`src/rtl/instr_fetch.sv`:
```
// ----------------------------------------------------------------------------
// instr_fetch
//   Instruction fetch unit sitting between instruction memory and the decoder.
//   Holds the PC and issues one 16-bit word fetch at a time. The memory may take
//   a variable number of cycles to answer. The fetched word and its PC are then
//   presented to the decoder. The decoder's halt and branch outcome, sampled
//   while the word is presented, select the next PC.
//
//   Sequence per instruction: IDLE (once after reset) -> REQ -> WAIT (1..n) ->
//   ISSUE -> REQ ...  HALT and ERR are terminal until reset.
//
// Parameters
//   RESET_PC     PC loaded on reset
//   MEM_TIMEOUT  WAIT cycles without imem_rdy before a fetch error (1..255)
//
// Ports
//   clk, rst_n   clock (rising edge) and asynchronous active-low reset
//   imem_re      read request, one-cycle pulse in REQ
//   imem_addr    word address of the request (always equals pc)
//   imem_rdata   returned instruction word
//   imem_rdy     imem_rdata valid this cycle (honoured only in WAIT)
//   instr, pc    instruction and its PC presented to the decoder
//   instr_vld    instr/pc valid (high only in ISSUE)
//   stall        backend not ready, holds ISSUE
//   hlt          decoder reports instr is HLT
//   br_taken     branch/jump resolved taken for instr
//   br_target    target PC when br_taken
//   halted       fetch stopped (HLT or error)
//   fetch_err    sticky memory-timeout error
// ----------------------------------------------------------------------------
module instr_fetch #(
  parameter logic [15:0] RESET_PC    = 16'h0000,
  parameter int unsigned MEM_TIMEOUT = 15
) (
  input  logic        clk,
  input  logic        rst_n,
  output logic        imem_re,
  output logic [15:0] imem_addr,
  input  logic [15:0] imem_rdata,
  input  logic        imem_rdy,
  output logic [15:0] instr,
  output logic [15:0] pc,
  output logic        instr_vld,
  input  logic        stall,
  input  logic        hlt,
  input  logic        br_taken,
  input  logic [15:0] br_target,
  output logic        halted,
  output logic        fetch_err
);

  typedef enum logic [2:0] {
    StIdle,
    StReq,
    StWait,
    StIssue,
    StHalt,
    StErr
  } state_e;

  localparam logic [7:0] TimeoutCnt = 8'(MEM_TIMEOUT);

  state_e      state_q, state_d;
  logic [15:0] pc_q, pc_d;
  logic [15:0] instr_q, instr_d;
  logic [7:0]  cnt_q, cnt_d;
  logic [7:0]  cnt_inc;

  logic        imem_re_q;
  logic        instr_vld_q;
  logic        halted_q;
  logic        fetch_err_q;

  // Next-state logic. Inputs only influence registered state, so every output
  // below is a flop and there is no combinational input-to-output path.
  always_comb begin
    state_d = state_q;
    pc_d    = pc_q;
    instr_d = instr_q;
    cnt_d   = cnt_q;
    cnt_inc = cnt_q + 8'd1;

    case (state_q)
      StIdle: begin
        state_d = StReq;
      end

      StReq: begin
        cnt_d   = 8'd0;
        state_d = StWait;
      end

      StWait: begin
        // Data arriving on the timeout cycle itself is still accepted.
        if (imem_rdy) begin
          instr_d = imem_rdata;
          state_d = StIssue;
        end else begin
          cnt_d = cnt_inc;
          if (cnt_inc == TimeoutCnt) begin
            state_d = StErr;
          end
        end
      end

      StIssue: begin
        // stall dominates; hlt dominates a simultaneous taken branch.
        if (!stall) begin
          if (hlt) begin
            state_d = StHalt;
          end else begin
            pc_d    = br_taken ? br_target : (pc_q + 16'd1);
            state_d = StReq;
          end
        end
      end

      StHalt: begin
        state_d = StHalt;
      end

      StErr: begin
        state_d = StErr;
      end

      default: begin
        state_d = StIdle;
      end
    endcase
  end

  // State and registered outputs. Outputs are loaded from the next state so
  // that they line up with state_q in the same cycle.
  always_ff @(posedge clk or negedge rst_n) begin
    if (!rst_n) begin
      state_q     <= StIdle;
      pc_q        <= RESET_PC;
      instr_q     <= 16'h0000;
      cnt_q       <= 8'd0;
      imem_re_q   <= 1'b0;
      instr_vld_q <= 1'b0;
      halted_q    <= 1'b0;
      fetch_err_q <= 1'b0;
    end else begin
      state_q     <= state_d;
      pc_q        <= pc_d;
      instr_q     <= instr_d;
      cnt_q       <= cnt_d;
      imem_re_q   <= (state_d == StReq);
      instr_vld_q <= (state_d == StIssue);
      halted_q    <= (state_d == StHalt) || (state_d == StErr);
      fetch_err_q <= (state_d == StErr);
    end
  end

  assign imem_re   = imem_re_q;
  assign imem_addr = pc_q;
  assign pc        = pc_q;
  assign instr     = instr_q;
  assign instr_vld = instr_vld_q;
  assign halted    = halted_q;
  assign fetch_err = fetch_err_q;

endmodule

```
`config.mk`:
```
export PLATFORM = asap7
export DESIGN_NAME = instr_fetch
export DESIGN_NICKNAME = d
export VERILOG_FILES = /design/src/rtl/instr_fetch.sv
export SDC_FILE = /design/constraint.sdc
export NUM_CORES = 1
export LEC_CHECK = 0
export ABC_AREA = 1
export BUFFER_PORTS_ARGS = -buffer_cell BUFx2_ASAP7_75t_R
export CAP_MARGIN = 20
export CORE_UTILIZATION = 58
export CORNER = TC
export DETAILED_ROUTE_END_ITERATION = 10
export HOLD_SLACK_MARGIN = 6.0
export PLACE_DENSITY = 0.95
export RECOVER_POWER = 100
export SETUP_SLACK_MARGIN = 50.0
export SLEW_MARGIN = 15
export SYNTH_ARGS = -nofsm -noshare
export SYNTH_HDL_FRONTEND = slang
export SYNTH_SLANG_ARGS = --single-unit
```
`constraint.sdc`:
```
# times in ps, capacitances in fF
create_clock -name clk -period 570 [get_ports clk]
set_input_delay 28.5 -clock clk [delete_from_list [all_inputs] [get_ports clk]]
set_output_delay 28.5 -clock clk [all_outputs]
set_load 5 [all_outputs]
```
==> results of run 1 <==
-- routing by layer --
metal  vias up  share of wire [%]  GRT usage, %
M1        1224                  -             -
M7           -                  0             0
M2        1765                 32         22.13
M6           0                  0             0
M3         275                 52         22.67
M5           0                5.0         3.288
M4          64                 10         2.529
-- through the flow --
step,std cells,total power [mW],hold WS (ps)
2_1_floorplan,355,0.4558,7.337
3_3_place_gp,478,0.5122,53.60
3_5_place_dp,478,0.5173,53.99
4_1_cts,520,0.5658,6.899
5_1_grt,520,0.5782,7.245
6_report,520,0.5614,9.172
-- final cells by class --
cell class / count / area (um2)
multi-input combinational: 178 / 18.04
sequential: 46 / 17.44
fill: 289 / 15.67
timing repair buffer: 123 / 8.967
inverter: 59 / 2.624
tie: 46 / 2.012
tap: 60 / 1.750
clock inverter: 3 / 0.4957
clock buffer: 5 / 0.3645
-- timing repair --
| item | 4_1_cts | 5_1_grt |
|---|---|---|
| hold buffers | 34 | 0 |
| endpoints found under the setup margin | 0 | 0 |
| hold endpoints to repair | 40 | 0 |
-- state kept, by name (all words and copies together) (netlist names) --
register / count
halted: 1
state_q: 2
fetch_err: 1
imem_re: 1
imem_addr: 16
instr_vld: 1
cnt_q: 8
instr: 16
-- logic make-up after synthesis --
group                  count (synthesis)
AO/OA/AOI/OAI                         80
buffers and inverters                 85
AND/OR/NAND/NOR                       97
flip-flops                            46
other                                  1
XOR/XNOR                               1
-- worst max-delay path: cells and delay by family, from the launching register on --
family        cells  cell delay [ps]
flops             1               90
buf+inv           2               36
simple gates      6              238
-- synth_stat cells, drive strengths merged, types with 2 or more instances --
master	number	area, um2
AOI21	14	1.633
AO32	4	0.4666
AND3	24	2.216
NOR3	3	0.7436
AND2	9	0.9040
OR3	5	0.4520
AO21	34	2.974
NOR2	23	2.187
INV	59	2.668
AOI22	4	0.5832
OAI21	11	1.283
NAND2	28	2.683
AO22	3	0.3937
OR2	3	0.2624
OA21	8	0.8165
NAND3	2	0.3208
BUF	26	2.012
DFFASRHQN	46	17.44
-- power breakdown --
group | total, mW | switching (mW) | internal (mW)
clock network | 0.0466 | 0.0344 | 0.0122
logic | 0.338 | 0.221 | 0.117
registers | 0.177 | 0.0312 | 0.146
-- how the worst max path moves through the flow --
stage	start	end	cells past startpoint
finish	state_q[1]$_DFF_PN0_	cnt_q[2]$_DFFE_PN0P_	8
global route	state_q[1]$_DFF_PN0_	cnt_q[2]$_DFFE_PN0P_	8
CTS	state_q[1]$_DFF_PN0_	imem_addr[1]$_DFFE_PN0P_	6
detailed placement	state_q[1]$_DFF_PN0_	imem_addr[1]$_DFFE_PN0P_	6
global placement	state_q[1]$_DFF_PN0_	imem_addr[1]$_DFFE_PN0P_	6
floorplan	imem_addr[7]$_DFFE_PN0P_	imem_addr[11]$_DFFE_PN0P_	7
==> qor.yml, run 1 <==
status:
  status: "finished, final reports clean"
setup_path:
  startpoint_type: "flip-flop"
  endpoint_kind: "flip-flop"
  cp_slowest_cell: "DFFASRHQNx1"
  arrival_ps: 425
  regToRegSetupSlack_ps: 193
  worst-r2r-cell-count: 8
  crit_path_frequent_cell: "NAND2x1"
  crit_chain: "INVx2 -> AND3x1 -> NAND2x1 -> AND2x2 -> INVx1 -> NAND2x1 -> NAND2x1 -> AND3x1"
  cp_max_fo: 20
  reg2reg_to: "cnt_q[2]$_DFFE_PN0P_"
  crit_required_ps: 618
  crit_type: "reg2reg"
  r2r-start: "state_q[1]$_DFF_PN0_"
  slowest_delay_ps: 90
pwr:
  p_per_area_nw_per_um2: 10860
  peakVddDrop_mv: 2.847
  power_leakage_nw: 33.64
finish:
  final_area_um2: 51.69
  finish.utilization_pct: 76.73
  diodes: 0
  area_delta_synth_final_pct: 27.42
  drive_above_1_share_pct: 35.00
  most-common-layout-cells: "BUFx2, INVx1, DFFASRHQNx1, TIEHIx1, AO21x1"
  finalNetCount: 497
  final_common_cell: "BUFx2"
yosys:
  syn-instance-count: 310
  ys_seq_elements: 46
  ys_types: 32
  ys.warnings.count: 1
  yosys.area_share.adder_pct: 0
  synth-simple-area-share_pct: 24.08
  ys_dominant_reg_cell: "DFFASRHQNx1"
  synth_compound_area_share_pct: 20.88
  avgSynthCellArea_um2: 0.1308
  yosysSeqAreaShare_pct: 42.99
  synth-xor-area-share_pct: 0.3954
  async_reset_ff_share_pct: 100.0
  synth_area_um2: 40.56
  synth_comb_area_leader: "simple AND/OR/NAND/NOR gates"
floorplan:
  die_y_um: 10.36
  core_area_um2: 67.36
  die_w_um: 10.36
  num_io_pins: 90
  start_util_pct: 60.22
  num_rows: 30
  dieArea_um2: 107.4
placed_design:
  pre_cts_slack_ps: 270.4
  place_area_um2: 48.76
  place.gp.congestion: 0.5515
  portBuffers: 89
  dp_hpwl_um: 648.9
clock_tree:
  ctsResizeCount: 0
  clk_pin_slew_ps: 48
  cts_root_buf: "BUFx2"
  cts_buffers: 5
  htree_levels: 2
  postCtsSetupBuffers: 0
  cts_tree: "built"
  insertion_delay_ps: 59
  cts_max_path_buffers: 2
  clock-sinks: 46
drt:
  wl_um: 911
  wl_per_cell_um: 1.752
  wl_m3_um: 474
  vias_per_cell: 6.400
  drc: 0
  wl_m2_um: 295
  vias: 3328
  dr.pass1.iters: 4
  ant_nets: 0
  drt_iter0_drc: 77
  wl_m4_um: 95
min_path:
  hp-class: "in2reg"
  min-delay-start: "br_target[14]"
  hold_end: "imem_addr[14]$_DFFE_PN0P_"
  hold_depth: 4
sta:
  timing.fmax_mhz: 2649
  setup_viol_count_final: 0
  tightest_slew_ps: 205.3
  fin_worst_skew_ps: 6.549
  slew_headroom_pct: 35.84
  fin_crit_sh_pct: 66.22
  finalHoldViolCount: 0
  grt_setup_unrepaired: "no"
  slew_viol_final: 0
  finalCriticalPeriod_ps: 377.5
  setup_tns_ps: 0
  timing.final.ws_setup_ps: 192.5
grt:
  grt-ovfl-total: 0
  grt_pass1_vias: 3200
  grt_pass1_wl_um: 1476
  grt_use_total_pct: 10.43
  grt_start_max_net_pins: 47
flow_run:
  max_cap_violations: 0
Power figures use the tool's default switching activity.
==> run 2: changes to the inputs <==
CORE_UTILIZATION = 48   (was 58)
PLACE_DENSITY = 0.85   (was 0.95)
clock period = 340 ps   (was 570 ps; I/O delays follow)
==> run 2 against run 1 <==
Power rose by 71%. Sequential power rose by 66%. Fmax rose by 33%. Worst setup slack got worse by 140 ps. Design area rose by 4.3%. Largest power group unchanged. Register-to-register slack got worse by 140 ps. Die area rose by 17%. Non-clock buffer count rose by 27. Critical endpoint is now instr_vld$_DFF_PN0_. Clock skew rose by 1.0 ps. Utilization fell by 10 points. Highest routed layer unchanged.
==> qor.yml, run 2 (synthesis results as in run 1) <==
setup_path:
  crit_chain: "NOR2x1 -> NAND2x2 -> NOR3x2 -> NOR2x1 -> NAND2x2 -> OAI21x1 -> AND2x4"
  worst-r2r-cell-count: 7
  crit_required_ps: 382
  endpoint_kind: "flip-flop"
  startpoint_type: "flip-flop"
  reg2reg_to: "instr_vld$_DFF_PN0_"
  regToRegSetupSlack_ps: 55
  worst-path-stages: 7
  r2r-start: "cnt_q[1]$_DFFE_PN0P_"
  arrival_ps: 327
  slowest_delay_ps: 87
  crit_buf_inv: 0
  crit_type: "reg2reg"
  cp_slowest_cell: "DFFASRHQNx1"
  cp_max_fo: 4
  crit_family: "simple AND/OR/NAND/NOR gates"
grt:
  grt_pass1_vias: 3358
  m3_usage_pct: 20.20
  busiest_layer: "M3"
  grt-ovfl-total: 0
  grt_use_total_pct: 9.029
  grt_use_m2_pct: 18.01
  grt_start_max_net_pins: 47
  grtUsagem4_pct: 2.825
  grt_pass1_wl_um: 1478
finish:
  final_common_cell: "BUFx2"
  drive_above_1_share_pct: 39.01
  most-common-layout-cells: "BUFx2, INVx1, DFFASRHQNx1, TIEHIx1, AO21x1"
  final_area_um2: 53.90
  diodes: 0
  finish.utilization_pct: 66.29
  fill_cells: 405
  finalNetCount: 524
  area_delta_synth_final_pct: 32.89
sta:
  grt_setup_unrepaired: "no"
  timing.final.ws_setup_ps: 55.46
  slew_headroom_pct: 37.86
  slew_viol_final: 0
  tightest_slew_ps: 198.8
  fin_worst_skew_ps: 7.555
  fin_crit_sh_pct: 83.69
  setup_tns_ps: 0
  finalHoldViolCount: 0
  setup_viol_count_final: 0
  finalCriticalPeriod_ps: 284.5
  timing.fmax_mhz: 3514
placed_design:
  place_area_um2: 49.11
  place.gp.congestion: 0.5430
  portBuffers: 89
  pre_cts_slack_ps: 54.06
  dp_hpwl_um: 669.3
drt:
  wl_um: 899
  vias: 3339
  wl_per_cell_um: 1.626
  drc: 0
  dr.pass1.iters: 3
  vias_per_cell: 6.038
  ant_nets: 0
  drt_iter0_drc: 51
floorplan:
  num_io_pins: 90
  dieArea_um2: 125.3
  die_w_um: 11.19
  start_util_pct: 49.88
  die_y_um: 11.19
  core_area_um2: 81.31
  num_rows: 33
min_path:
  hp-class: "in2async"
pwr:
  p_per_area_nw_per_um2: 17810
  peakVddDrop_mv: 5.179
  power_leakage_nw: 36.03
  finalPower_mw: 0.9599
clock_tree:
  ctsResizeCount: 0
  cts_root_buf: "BUFx2"
  clk_pin_slew_ps: 47
  clock-sinks: 46
  cts_tree: "built"
  cts_max_path_buffers: 2
  insertion_delay_ps: 59
  htree_levels: 2
  cts_buffers: 5
status:
  status: "finished, final reports clean"
flow_run:
  max_cap_violations: 0
==> run 2: cell types whose count changed in the layout (fill, tap and decap cells not counted), sizes merged <==
cell | before | now
BUF | 128 | 156
CKINVDC | 1 | 0
==> run 2: final cells by class <==
type / instances / area, um2 / area share [%]
multi-input cells: 178 / 18.17 / 33.70
flip-flops and latches: 46 / 17.44 / 32.35
repair buffers: 150 / 10.96 / 20.34
inverters: 59 / 2.639 / 4.896
tie cells: 46 / 2.012 / 3.733
well taps: 66 / 1.925 / 3.570
clock buffers: 6 / 0.5686 / 1.055
clock inverters: 2 / 0.1895 / 0.3516
==> run 2: worst max path at each step <==
stage	start	end	slack, ps
2_1_floorplan	imem_addr[7]$_DFFE_PN0P_	imem_addr[11]$_DFFE_PN0P_	85
4_1_cts	state_q[1]$_DFF_PN0_	cnt_q[2]$_DFFE_PN0P_	67
3_5_place_dp	state_q[1]$_DFF_PN0_	cnt_q[2]$_DFFE_PN0P_	54
3_3_place_gp	state_q[1]$_DFF_PN0_	cnt_q[2]$_DFFE_PN0P_	64
5_1_grt	cnt_q[0]$_DFFE_PN0P_	imem_re$_DFF_PN0_	48
6_report	cnt_q[1]$_DFFE_PN0P_	instr_vld$_DFF_PN0_	55
==> run 2: routing by layer <==
metal	part of all wire, %	wire length, um	vias to the layer above
M1	-	-	1278
M2	31	278	1760
M3	53	477	242
M4	11	101	59
M5	4.6	41	0
M6	0	0	0
M7	0	0	-
==> run 2: repair_timing <==
action / in CTS / in global routing
setup endpoints to repair: 1 / 0
setup buffers: 1 / 0
endpoints found under the hold margin: 80 / 0
hold buffers: 58 / 0
==> run 2: report_power, final <==
| part | switching (mW) | internal [mW] | leakage, nW |
|---|---|---|---|
| logic | 0.375 | 0.206 | 27.4 |
| registers | 0.0489 | 0.244 | 7.74 |
| clock network | 0.0550 | 0.0308 | 0.878 |
==> run 2: through the flow <==
step                instances  hold WS, ps
global route              553        6.060
detailed placement        486        43.36
floorplan                 355       -4.163
CTS                       553        6.868
global placement          486        43.50
finish                    553        6.951
